--- src/rtl/adc_scan_ctrl_pkg.sv ---
// Shared types and constants for the ADC0809-class scan controller.
package adc_scan_pkg;

  localparam int ADC_DW = 8;
  localparam int ADC_AW = 3;

  typedef enum logic [2:0] {
    S_IDLE,
    S_ADDR,
    S_START,
    S_WAIT_LO,
    S_WAIT_HI,
    S_READ,
    S_NEXT
  } state_t;

  // Width of a counter that must hold values 0..timeout.
  function automatic int to_w(input int timeout);
    return $clog2(timeout + 1);
  endfunction

endpackage

--- src/rtl/adc_scan_ctrl_if.sv ---
// ADC pin bundle plus the valid/ready result stream of the scan controller.
interface adc_scan_ctrl_if;
  import adc_scan_pkg::*;

  logic              ale;
  logic              start;
  logic              oe;
  logic [ADC_AW-1:0] addr;
  logic              eoc;
  logic [ADC_DW-1:0] adc_d;

  logic [ADC_DW-1:0] res_data;
  logic [ADC_AW-1:0] res_ch;
  logic              res_valid;
  logic              res_ready;

  modport master (
    output ale, start, oe, addr, res_data, res_ch, res_valid,
    input  eoc, adc_d, res_ready
  );

  modport slave (
    input  ale, start, oe, addr, res_data, res_ch, res_valid,
    output eoc, adc_d, res_ready
  );

endinterface

--- src/rtl/adc_result_slot.sv ---
// One-entry valid/ready holding register for a conversion result and its channel.
module adc_result_slot
  import adc_scan_pkg::*;
(
  input  logic              clk,
  input  logic              rst_n,
  input  logic              load,
  input  logic [ADC_DW-1:0] load_data,
  input  logic [ADC_AW-1:0] load_ch,
  input  logic              ready,
  output logic              valid,
  output logic              free,
  output logic [ADC_DW-1:0] data,
  output logic [ADC_AW-1:0] ch
);

  // Slot can take a new result if empty or being drained this cycle.
  assign free = !valid || ready;

  // A load in the same cycle as a drain keeps the slot full with the new entry.
  always_ff @(posedge clk or negedge rst_n) begin
    if (!rst_n) begin
      valid <= 1'b0;
      data  <= '0;
      ch    <= '0;
    end else if (load) begin
      valid <= 1'b1;
      data  <= load_data;
      ch    <= load_ch;
    end else if (ready) begin
      valid <= 1'b0;
    end
  end

endmodule

--- src/rtl/adc_scan_ctrl.sv ---
// Multi-channel scan controller for ADC0809-class converters.
//
//   state     | meaning
//   ----------+-------------------------------------------------------
//   S_IDLE    | pins low, channel pointer held at 0, wait for en
//   S_ADDR    | ale high for one cycle, mux address latched
//   S_START   | start high for START_W cycles
//   S_WAIT_LO | wait for eoc to fall (conversion running)
//   S_WAIT_HI | wait for eoc to rise (conversion done)
//   S_READ    | oe high, wait for a free result slot, capture adc_d
//   S_NEXT    | advance channel pointer, resample en
module adc_scan_ctrl
  import adc_scan_pkg::*;
#(
  parameter int NCH     = 8,
  parameter int START_W = 1,
  parameter int TIMEOUT = 255
) (
  input  logic              clk,
  input  logic              rst_n,
  input  logic              en,
  adc_scan_ctrl_if.master   bus,
  output logic              timeout_err,
  output logic [ADC_AW-1:0] err_ch
);

  localparam int                TO_W    = to_w(TIMEOUT);
  localparam int                SW_W    = $clog2(START_W + 1);
  localparam logic [ADC_AW-1:0] LAST_CH = ADC_AW'(NCH - 1);
  localparam logic [TO_W-1:0]   TO_LAST = TO_W'(TIMEOUT - 1);
  localparam logic [SW_W-1:0]   SW_LOAD = SW_W'(START_W - 1);

  state_t            state, state_nxt;
  logic [ADC_AW-1:0] ch_ptr;
  logic [SW_W-1:0]   sw_cnt;
  logic [TO_W-1:0]   to_cnt;
  logic              slot_free;
  logic              slot_load;
  logic              to_hit;

  // Pin outputs are pure state decodes so nothing combinational reaches them.
  assign bus.ale   = (state == S_ADDR);
  assign bus.start = (state == S_START);
  assign bus.oe    = (state == S_READ);
  assign bus.addr  = ch_ptr;

  // State register.
  always_ff @(posedge clk or negedge rst_n) begin
    if (!rst_n) state <= S_IDLE;
    else        state <= state_nxt;
  end

  // Next-state decode; an expired EOC wait wins over an eoc edge in the same cycle.
  always_comb begin
    state_nxt = state;
    slot_load = 1'b0;
    to_hit    = 1'b0;
    case (state)
      S_IDLE:  if (en) state_nxt = S_ADDR;
      S_ADDR:  state_nxt = S_START;
      S_START: if (sw_cnt == '0) state_nxt = S_WAIT_LO;
      S_WAIT_LO: begin
        if (to_cnt == TO_LAST) begin
          to_hit    = 1'b1;
          state_nxt = S_NEXT;
        end else if (!bus.eoc) begin
          state_nxt = S_WAIT_HI;
        end
      end
      S_WAIT_HI: begin
        if (to_cnt == TO_LAST) begin
          to_hit    = 1'b1;
          state_nxt = S_NEXT;
        end else if (bus.eoc) begin
          state_nxt = S_READ;
        end
      end
      S_READ: begin
        if (slot_free) begin
          slot_load = 1'b1;
          state_nxt = S_NEXT;
        end
      end
      S_NEXT:  state_nxt = en ? S_ADDR : S_IDLE;
      default: state_nxt = S_IDLE;
    endcase
  end

  // START pulse width timer: loaded in ADDR, counts down to terminal zero.
  always_ff @(posedge clk or negedge rst_n) begin
    if (!rst_n)                                sw_cnt <= '0;
    else if (state == S_ADDR)                  sw_cnt <= SW_LOAD;
    else if (state == S_START && sw_cnt != '0) sw_cnt <= sw_cnt - 1'b1;
  end

  // EOC wait timer: zero outside the wait states, so it starts at 0 in WAIT_LO.
  always_ff @(posedge clk or negedge rst_n) begin
    if (!rst_n)                                         to_cnt <= '0;
    else if (state == S_WAIT_LO || state == S_WAIT_HI)  to_cnt <= to_cnt + 1'b1;
    else                                                to_cnt <= '0;
  end

  // Channel pointer: cleared while idle, wraps after the last channel.
  always_ff @(posedge clk or negedge rst_n) begin
    if (!rst_n)                 ch_ptr <= '0;
    else if (state == S_IDLE)   ch_ptr <= '0;
    else if (state == S_NEXT)   ch_ptr <= (ch_ptr == LAST_CH) ? '0 : ch_ptr + 1'b1;
  end

  // Timeout pulse and sticky channel of the last timeout.
  always_ff @(posedge clk or negedge rst_n) begin
    if (!rst_n) begin
      timeout_err <= 1'b0;
      err_ch      <= '0;
    end else begin
      timeout_err <= to_hit;
      if (to_hit) err_ch <= ch_ptr;
    end
  end

  adc_result_slot u_slot (
    .clk       (clk),
    .rst_n     (rst_n),
    .load      (slot_load),
    .load_data (bus.adc_d),
    .load_ch   (ch_ptr),
    .ready     (bus.res_ready),
    .valid     (bus.res_valid),
    .free      (slot_free),
    .data      (bus.res_data),
    .ch        (bus.res_ch)
  );

endmodule

--- src/flat_wrapper.sv ---
// flat-port wrapper written by rule: the top's interface ports become plain ports
module adc_scan_ctrl_flat import adc_scan_pkg::*;
#(
  parameter int NCH     = 8,
  parameter int START_W = 1,
  parameter int TIMEOUT = 255
)
  (clk, rst_n, en, timeout_err, err_ch, bus_ale, bus_start, bus_oe, bus_addr, bus_res_data, bus_res_ch, bus_res_valid, bus_eoc, bus_adc_d, bus_res_ready);
  adc_scan_ctrl_if bus_i ();
  input  logic clk;
  input  logic rst_n;
  input  logic en;
  output logic timeout_err;
  output logic [ADC_AW-1:0] err_ch;
  output wire logic [$bits(bus_i.ale)-1:0] bus_ale;
  output wire logic [$bits(bus_i.start)-1:0] bus_start;
  output wire logic [$bits(bus_i.oe)-1:0] bus_oe;
  output wire logic [$bits(bus_i.addr)-1:0] bus_addr;
  output wire logic [$bits(bus_i.res_data)-1:0] bus_res_data;
  output wire logic [$bits(bus_i.res_ch)-1:0] bus_res_ch;
  output wire logic [$bits(bus_i.res_valid)-1:0] bus_res_valid;
  input wire logic [$bits(bus_i.eoc)-1:0] bus_eoc;
  input wire logic [$bits(bus_i.adc_d)-1:0] bus_adc_d;
  input wire logic [$bits(bus_i.res_ready)-1:0] bus_res_ready;
  assign bus_ale = bus_i.ale;
  assign bus_start = bus_i.start;
  assign bus_oe = bus_i.oe;
  assign bus_addr = bus_i.addr;
  assign bus_res_data = bus_i.res_data;
  assign bus_res_ch = bus_i.res_ch;
  assign bus_res_valid = bus_i.res_valid;
  assign bus_i.eoc = bus_eoc;
  assign bus_i.adc_d = bus_adc_d;
  assign bus_i.res_ready = bus_res_ready;
  adc_scan_ctrl #(.NCH(NCH), .START_W(START_W), .TIMEOUT(TIMEOUT)) u_core (.clk(clk), .rst_n(rst_n), .en(en), .bus(bus_i), .timeout_err(timeout_err), .err_ch(err_ch));
endmodule
--- config.mk ---
export PLATFORM = asap7
export DESIGN_NAME = adc_scan_ctrl_flat
export DESIGN_NICKNAME = d
export VERILOG_FILES = /design/src/rtl/adc_scan_ctrl_pkg.sv /design/src/rtl/adc_scan_ctrl_if.sv /design/src/rtl/adc_result_slot.sv /design/src/rtl/adc_scan_ctrl.sv /design/src/flat_wrapper.sv
export SDC_FILE = /design/constraint.sdc
export NUM_CORES = 1
export LEC_CHECK = 0
export BUFFER_PORTS_ARGS = -buffer_cell BUFx2_ASAP7_75t_R
export CORE_MARGIN = 0.75
export CORE_UTILIZATION = 45
export CORNER = TC
export CTS_CLUSTER_SIZE = 24
export DETAILED_ROUTE_END_ITERATION = 16
export GPL_ROUTABILITY_DRIVEN = 0
export PLACE_DENSITY = 0.68
export SLEW_MARGIN = 5
export SYNTH_ARGS = -nofsm -noshare
export SYNTH_HDL_FRONTEND = slang
export SYNTH_SLANG_ARGS = --single-unit
--- constraint.sdc ---
# times in ps, capacitances in fF
create_clock -name clk -period 560 [get_ports clk]
set_input_delay 56 -clock clk [delete_from_list [all_inputs] [get_ports clk]]
set_output_delay 56 -clock clk [all_outputs]
set_load 0.5 [all_outputs]
==> results by stage, run 1 <==
Run status:
- The flow ran to the end, and the final reports show no timing, DRC or antenna violations.

STA:
- The final setup violation count is 0.
- Setup repair after global routing left no endpoint under its margin.
- The post-route fraction of the period consumed by the critical path is between 60 and 70%.
- For the finished layout, the period the worst path requires is 358 ps.
- Derived from the worst setup path, the maximum achievable clock frequency is 2790 MHz.
- The worst pin sits at a relative slew slack of 42.8%.
- The number of pins exceeding their max-slew limit in the final report is 0.
- The number of hold violations in the final report came to 0.
- The slew at the pin closest to its max-slew limit is 183 ps.
- The post-layout worst setup margin is 202 ps.
- Final hold analysis gives a worst-case slack of between 20 and 25 ps.
- Adding up every negative setup slack in the final design gives 0 ps.
- The clock arrives with 5.38 ps of skew.

Place:
- The HPWL reported at the end of detailed placement is between 200 and 300 microns.
- After detailed placement, the design holds a cell count of 270.
- Before CTS, the worst setup slack after placement is 205 ps.
- The count of buffers added on input and output ports is 34.

Worst setup path:
- The largest individual stage delay along the critical path comes from the cell DFFASRHQNx1_ASAP7_75t_R.
- The critical path in this run is classified as flop to flop.
- The largest stage delay on the critical path is around 100 ps.
- Of all nets on the critical path, the largest fanout is 22.
- Data on the critical path arrives at its endpoint at about 400 ps.
- Among the stages of the critical path, the cell type that occurs most often is NAND2x1_ASAP7_75t_R.
- STA classifies the critical path startpoint as a flop.
- The worst setup path is captured at a flop.
- Traced cell by cell, the critical path runs through INVx1, NAND2x1, OR3x1, NAND2x1, OA21x2.
- The required time at the worst-slack endpoint is 592 ps.

Clock tree:
- In this run the number of H-tree levels came out at 2.
- The clock tree from TritonCTS is built.
- The clock passes through at most 2 buffers.
- The count of instances resized after the clock tree is built is 0.
- In this run the clock root is driven by a BUFx2_ASAP7_75t_R.
- For the worst-skew pair, the clock arrives at the later sink with an insertion delay of 50 ps.
- The number of buffers added for setup after CTS is 0.
- Clock-pin slew was measured on the worst setup and hold paths at 29 ps.
- The hold buffer count at CTS is 0.
- Clock tree synthesis found a total of 31 sinks.
- In this run, CTS created clock tree buffers numbering 5.

Final layout:
- Relative to the synthesized area, the layout overhead comes to 24.5%.
- Counting the fill cells in the layout gives 304.
- The net total in the final layout is 238.
- In the final layout, the share of cells above drive strength 1 is between 30% and 40%.
- For this run, the share of the core covered by cells in the final layout is between 50% and 60%.
- The diode insertion count for antenna repair is 0.
- The post-layout instance count excluding filler cells is 277.

Synth:
- The library cell occupying the most area in the post-synthesis netlist is DFFASRHQNx1_ASAP7_75t_R.
- The count of different cell masters after synthesis is 24.
- The part of the Yosys area used for sequential elements is 51.2%.
- The average cell area after synthesis is 0.143 sq um.
- After synthesis the cells add up to roughly 23 sq um.
- The number of synthesized register bits is 31.
- Among all cell types in the netlist, the one instantiated most often is DFFASRHQNx1_ASAP7_75t_R.
- By count the netlist is led by 31 x DFFASRHQNx1_ASAP7_75t_R, 25 x INVx1_ASAP7_75t_R, 22 x NAND2x1_ASAP7_75t_R.
- The post-synthesis instance total is 160.
- Of the post-synthesis cell area, the dominant cell type holds between 50% and 60%.
- For this run, the number of Yosys warnings is 1.
- Sorting the synthesized cells by area gives the leading types as DFFASRHQNx1_ASAP7_75t_R 51%, NAND2x1_ASAP7_75t_R 8.4%, OA21x2_ASAP7_75t_R 7.1%, INVx1_ASAP7_75t_R 4.8%, AND3x1_ASAP7_75t_R 4.2%.
- In the synthesized netlist the async set-or-reset flop fraction comes to 100%.
- The most common flop cell mapped by yosys is DFFASRHQNx1_ASAP7_75t_R.

Global route:
- The sum of overflow across all layers after global routing is 0.
- Global routing consumed, over all layers together, between 7 and 8% of the routing resources.
- Entering global routing, the biggest net connects 32 pins.
- The number of global-route vias before repair is 1590.
- Global routing used 15.4% of the available M2 tracks.
- For this run, global-route usage on M4 was measured as 2.78%.
- The global-route wire length before repair is roughly 700 microns.
- The M3 capacity usage during global routing is ~14%.
- The most used routing layer is M2.

Floorplanning:
- The row count is 26.
- The die outline height is around 8.6 microns.
- The starting utilization of the core area is between 40% and 50%.
- The floorplan step defined a die boundary enclosing 74.6 sq um.
- The number of ports placed on the die boundary is 35.
- The die extent in x is 8.64 microns.
- The standard cell core area is 50.0 sq um.

Run:
- Across the run, the number of max-cap violations was 0.

Routing:
- The number of nets with antenna violations after routing is 0.
- After the first detailed-routing iteration, the DRC count stood at 24.
- The total vias in the final route is 1633.
- The post-detailed-route via-to-cell ratio is 5.90.
- The pre-antenna-repair detailed-routing pass consisted of 4 iterations.
- The total wire length is 394 microns.
- After detailed routing, the number of remaining DRC violations is 0.
- After detailed routing, the average wire length per cell comes to 1.42 microns.

Power and ir drop:
- The leakage power figure is ~0.019 uW.
- The cell area power density is between 9000 and 10000 mW/mm^2.
- The maximum vdd ir drop is 1.78 mV.

Min path:
- The type of the tightest min-delay check is input port to flop.
-- through the flow --
stage	power, uW	instance area, sq um
3_3_place_gp	217	27.8
4_1_cts	260	28.5
2_1_floorplan	191	24.2
3_5_place_dp	217	27.8
5_1_grt	270	28.5
6_report	259	28.5
-- flip-flops by register name, indices dropped and copies added, names as in the netlist --
signal and cells:
u_core.bus.addr 3, u_core.err_ch 3, u_core.u_slot.data 8, u_core.to_cnt 8, u_core.u_slot.valid 1, u_core.timeout_err 1
u_core.sw_cnt 1, u_core.state 3, u_core.u_slot.ch 3
-- layout by cell type, fill, tap and decap left out --
cell type and count:
BUFx2_ASAP7_75t_R 39, DFFASRHQNx1_ASAP7_75t_R 31, TIEHIx1_ASAP7_75t_R 31, INVx1_ASAP7_75t_R 25
NAND2x1_ASAP7_75t_R 22, OA21x2_ASAP7_75t_R 16, AND3x1_ASAP7_75t_R 11, OR3x1_ASAP7_75t_R 10
AO21x1_ASAP7_75t_R 9, OR4x1_ASAP7_75t_R 4, AND2x2_ASAP7_75t_R 4, OR2x2_ASAP7_75t_R 3
OAI21x1_ASAP7_75t_R 3, OR5x1_ASAP7_75t_R 3, XOR2x2_ASAP7_75t_R 2, AND5x1_ASAP7_75t_R 2
NOR2x1_ASAP7_75t_R 1, NAND3x1_ASAP7_75t_R 1, AO21x2_ASAP7_75t_R 1, AO22x1_ASAP7_75t_R 1
AOI21x1_ASAP7_75t_R 1, AO31x2_ASAP7_75t_R 1, OA31x2_ASAP7_75t_R 1, AND4x1_ASAP7_75t_R 1
BUFx8_ASAP7_75t_R 1, BUFx10_ASAP7_75t_R 1
-- critical path, delay by kind of cell, from the launching register on --
family / cells / cell delay (ps)
and+or+nand+nor: 3 / 152
buffers and inverters: 1 / 53
AOI/OAI and AO/OA: 1 / 27
DFF: 1 / 104
-- kinds of logic after synthesis --
| logic type | after synthesis | synth area share (%) |
|---|---|---|
| simple gates | 62 | 24.9 |
| compound gates | 33 | 15.6 |
| flops | 31 | 51.2 |
| buf+inv | 31 | 6.68 |
| xor+xnor | 2 | 1.40 |
| other cells | 1 | 0.191 |
-- layer usage --
| metal | part of all wire (%) | vias up | wire length (microns) |
|---|---|---|---|
| M1 | - | 628 | - |
| M2 | 38 | 876 | 148 |
| M3 | 49 | 100 | 192 |
| M4 | 8.6 | 29 | 34 |
| M5 | 4.6 | 0 | 18 |
| M6 | 0 | 0 | 0 |
| M7 | 0 | - | 0 |
-- layout make-up --
type	instances	area, sq um	area share [%]
tap	52	1.52	5.31
timing repair buffer	34	2.48	8.68
clock buffer	7	0.744	2.60
tie	31	1.36	4.75
inverter	25	1.09	3.83
sequential	31	11.8	41.2
multi-input combinational	97	9.61	33.7
-- final timing paths --
check | from | to | slack [ps] | cells past startpoint
hold / removal | bus_adc_d[0] | u_core.u_slot.data[0] | 24 | 2
setup reg to reg | u_core.state[2] | u_core.u_slot.data[7] | 202 | 5
min in group asynchronous | rst_n | u_core.bus.addr[1] | 25 | 1
max in group asynchronous | rst_n | u_core.to_cnt[4] | 502 | 1
hold reg to reg | u_core.sw_cnt | u_core.sw_cnt | 65 | 2
setup / recovery | u_core.state[2] | u_core.u_slot.data[7] | 202 | 5
-- power by group --
| group | total [uW] | leakage [uW] | internal [uW] | switching [uW] |
|---|---|---|---|---|
| registers | 106 | 0.00505 | 79.6 | 26.2 |
| logic | 110 | 0.0127 | 60.2 | 49.7 |
| clock network | 43.4 | 0.000887 | 22.5 | 20.9 |
No activity file was read; power rests on OpenSTA's default activity.
==> inputs of run 2 (changes only) <==
PLACE_DENSITY = 0.71   (was 0.68)
clock period = 320 ps   (was 560 ps; I/O delays follow)
==> results by stage, run 2 (same netlist as run 1, synthesis figures left out) <==
Run status:
- Status: finished with violations (was completed).
- The checks that failed: negative hold slack.

Floorplanning:
- The starting utilization of the core area is 45.8% (unchanged).
- The number of ports placed on the die boundary is 35 (unchanged).
- The row count is 26 (unchanged).
- The die extent in x is 8.64 microns (unchanged).
- The standard cell core area is 50.0 sq um (unchanged).
- The total die area is 74.6 sq um (unchanged).
- The die outline height came to 8.64 microns (unchanged).

Worst setup path:
- The largest stage delay on the critical path came to 82 ps (was 104 ps).
- The type of element capturing the critical path was a flop (unchanged).
- The number of cells traversed by the worst register-to-register path was 5 (unchanged).
- The required time at the worst-slack endpoint came to 354 ps (was 592 ps).
- The maximum fanout along the worst path is 6 (was 22).
- The critical path startpoint was u_core.to_cnt[1] (was u_core.state[2]).
- Cells along the critical path: OR4x1, OR5x1, NAND3x1, AND5x1, AO21x2 (was INVx1, NAND2x1, OR3x1, NAND2x1, OA21x2).
- The endpoint of the most critical setup path is u_core.state[2] (was u_core.u_slot.data[7]).
- The cell with the biggest individual delay on the critical path is DFFASRHQNx1_ASAP7_75t_R (unchanged).
- The critical path launch point type is a flop (unchanged).
- The startpoint-to-endpoint class of the critical path is flop to flop (unchanged).
- The data arrival time of the worst path is 324 ps (was 390 ps).
- The internal reg-to-reg setup slack came to 30 ps (was 202 ps).
- The critical register-to-register path endpoint is u_core.state[2] (was u_core.u_slot.data[7]).
- The startpoint of the most critical register-to-register path is u_core.to_cnt[1] (was u_core.state[2]).

STA:
- The fmax is 3450 MHz (was 2790 MHz).
- The slew at the pin closest to its max-slew limit is 136 ps (was 183 ps).
- The final setup violation count is 0 (unchanged).
- The post-layout worst setup margin was 29.9 ps (was 202 ps).
- The post-route fraction of the period consumed by the critical path is 90.6% (was 63.9%).
- The final setup TNS was 0 ps (unchanged).
- The number of hold violations in the final report is 2 (was 0).
- The worst max-slew margin expressed relative to the limit is 57.4% (was 42.8%).
- The worst hold margin was -1.15 ps (was 24.0 ps).
- The number of pins exceeding their max-slew limit in the final report came to 0 (unchanged).
- The final clock skew is 4.49 ps (was 5.38 ps).
- Setup repair after global routing missed its margin: false (unchanged).
- The shortest period the worst path allows is 290 ps (was 358 ps).

Routing:
- The M4 routed wirelength is 30 microns (was 34 microns).
- The total vias in the final route came to 1713 (was 1633).
- The starting DRC count in detailed routing was 51 (was 24).
- The detailed-routed wire length on M3 is 201 microns (was 192 microns).
- The wire length per cell after detailed routing came to 1.38 microns (was 1.42 microns).
- The wire length on M2 came to 148 microns (unchanged).
- The number of nets with antenna violations after routing is 0 (unchanged).
- The post-detailed-route via-to-cell ratio came to 5.91 (was 5.90).
- The post-route DRC violation count came to 0 (unchanged).
- The length of the first detailed-routing pass in iterations is 4 (unchanged).
- The total wire length is 399 microns (was 394 microns).
- The top metal layer carrying routed signals is M5 (unchanged).

Final layout:
- Registers with the highest flip-flop counts: u_core.to_cnt: 8 flops, u_core.u_slot.data: 8 flops (unchanged).
- The count of fill cells added during filler insertion is 285 (was 304).
- The synthesis-to-finish area growth is 28.9% (was 24.5%).
- The fraction of layout cells with a size suffix above 1 came to 34.5% (was 30.7%).
- The diode insertion count for antenna repair is 0 (unchanged).
- The most frequent standard cell in the layout excluding fill and tap cells is BUFx2_ASAP7_75t_R (unchanged).
- The core utilization of the finished layout is 59.1% (was 57.1%).
- The net total in the final layout was 251 (was 238).
- Leading cell types in the layout, fill and taps excluded: 47 x BUFx2_ASAP7_75t_R, 31 x DFFASRHQNx1_ASAP7_75t_R, 31 x TIEHIx1_ASAP7_75t_R (was 39 x BUFx2_ASAP7_75t_R, 31 x DFFASRHQNx1_ASAP7_75t_R, 31 x TIEHIx1_ASAP7_75t_R).

Min path:
- The type of the tightest min-delay check is input port to async pin (was input port to flop).

Place:
- The number of buffers inserted by port buffering is 34 (unchanged).
- The worst setup timing slack at the placement stage came to 36.1 ps (was 205 ps).
- The HPWL reported at the end of detailed placement is 283 microns (was 287 microns).

Clock tree:
- The clock root buffer is BUFx2_ASAP7_75t_R (unchanged).
- The number of H-tree levels is 2 (unchanged).
- The number of buffers on the longest clock path is 2 (unchanged).
- The number of buffers added for setup after CTS came to 0 (unchanged).
- The clock sink count is 31 (unchanged).
- The clock latency on the worst-skew pair is 50 ps (about the same).
- The clock edge transition at the registers on the reported setup and hold paths is 29 ps (about the same).
- The clock tree from TritonCTS was built (unchanged).
- The total CTS buffers is 5 (unchanged).

Global route:
- The number of global-route vias before repair is 1581 (was 1590).
- The sum of overflow across all layers after global routing was 0 (unchanged).
- The global-route wire length before repair came to 680 microns (was 681 microns).
- The pin count of the biggest net entering global routing is 32 (unchanged).
- The total routing resource utilization after global routing came to 6.94% (was 7.10%).

Power and ir drop:
- The cell area power density is 15700 mW/mm^2 (was 9070 mW/mm^2).
- The leakage power figure came to 0.0199 uW (was 0.0187 uW).
- The maximum vdd ir drop came to 2.81 mV (was 1.78 mV).
- The total power consumption of the routed design is 464 uW (was 259 uW).

Run:
- The count of maximum capacitance violations is 0 (unchanged).
==> run 2: changes by cell type in the layout (fill, tap and decap cells not counted), sizes merged <==
| cell | before | now |
|---|---|---|
| BUF | 41 | 54 |
==> run 2: final cells by class <==
class | instances | area (sq um) | area share [%]
Tap cell | 52 | 1.52 | 5.13
Inverter | 25 | 1.09 | 3.70
Multi-Input combinational cell | 97 | 9.61 | 32.5
Timing Repair Buffer | 47 | 3.50 | 11.8
Clock buffer | 7 | 0.744 | 2.51
Sequential cell | 31 | 11.8 | 39.7
Tie cell | 31 | 1.36 | 4.59
==> run 2: where the power goes <==
| group | total [uW] | leakage (uW) | internal, uW | switching [uW] |
|---|---|---|---|---|
| clock network | 76.1 | 0.000887 | 39.3 | 36.7 |
| registers | 169 | 0.00505 | 139 | 29.5 |
| logic | 219 | 0.0139 | 115 | 104 |
| total | 464 | 0.0199 | 293 | 171 |
==> run 2: worst max-delay path: cells and delay by family (launching register included) <==
| family | cells | cell delay [ps] |
|---|---|---|
| flops | 1 | 82 |
| simple gates | 4 | 174 |
| compound gates | 1 | 18 |
==> run 2: worst min path at each step <==
stage	to	depth (start not counted)	from
final	u_core.u_slot.data[2]	1	rst_n
after global routing	u_core.u_slot.data[2]	1	rst_n
after CTS	u_core.u_slot.data[2]	1	rst_n
after detailed placement	u_core.u_slot.data[2]	2	bus_adc_d[2]
after global placement	u_core.u_slot.data[2]	2	bus_adc_d[2]
after floorplan	u_core.bus.addr[0]	0	rst_n
==> run 2: per-stage QoR <==
step	area, sq um	std cells	hold WS (ps)
after CTS	29.3	287	0.152
after global routing	29.6	290	1.82
final	29.6	290	-1.15
after global placement	28.2	275	59.2
after detailed placement	28.2	275	59.2
after floorplan	24.2	190	10.8
==> run 2: repair_timing <==
item	CTS	global route
hold buffers	5	3
endpoints found under the hold margin	5	3
gates resized for setup	0	0
==> run 2: routing by layer <==
metal | up-vias | global-route usage (%)
M5 | 0 | 2.86
M3 | 93 | 13.7
M1 | 654 | -
M4 | 30 | 2.72
M6 | 0 | 0
M7 | - | 0
M2 | 936 | 14.7
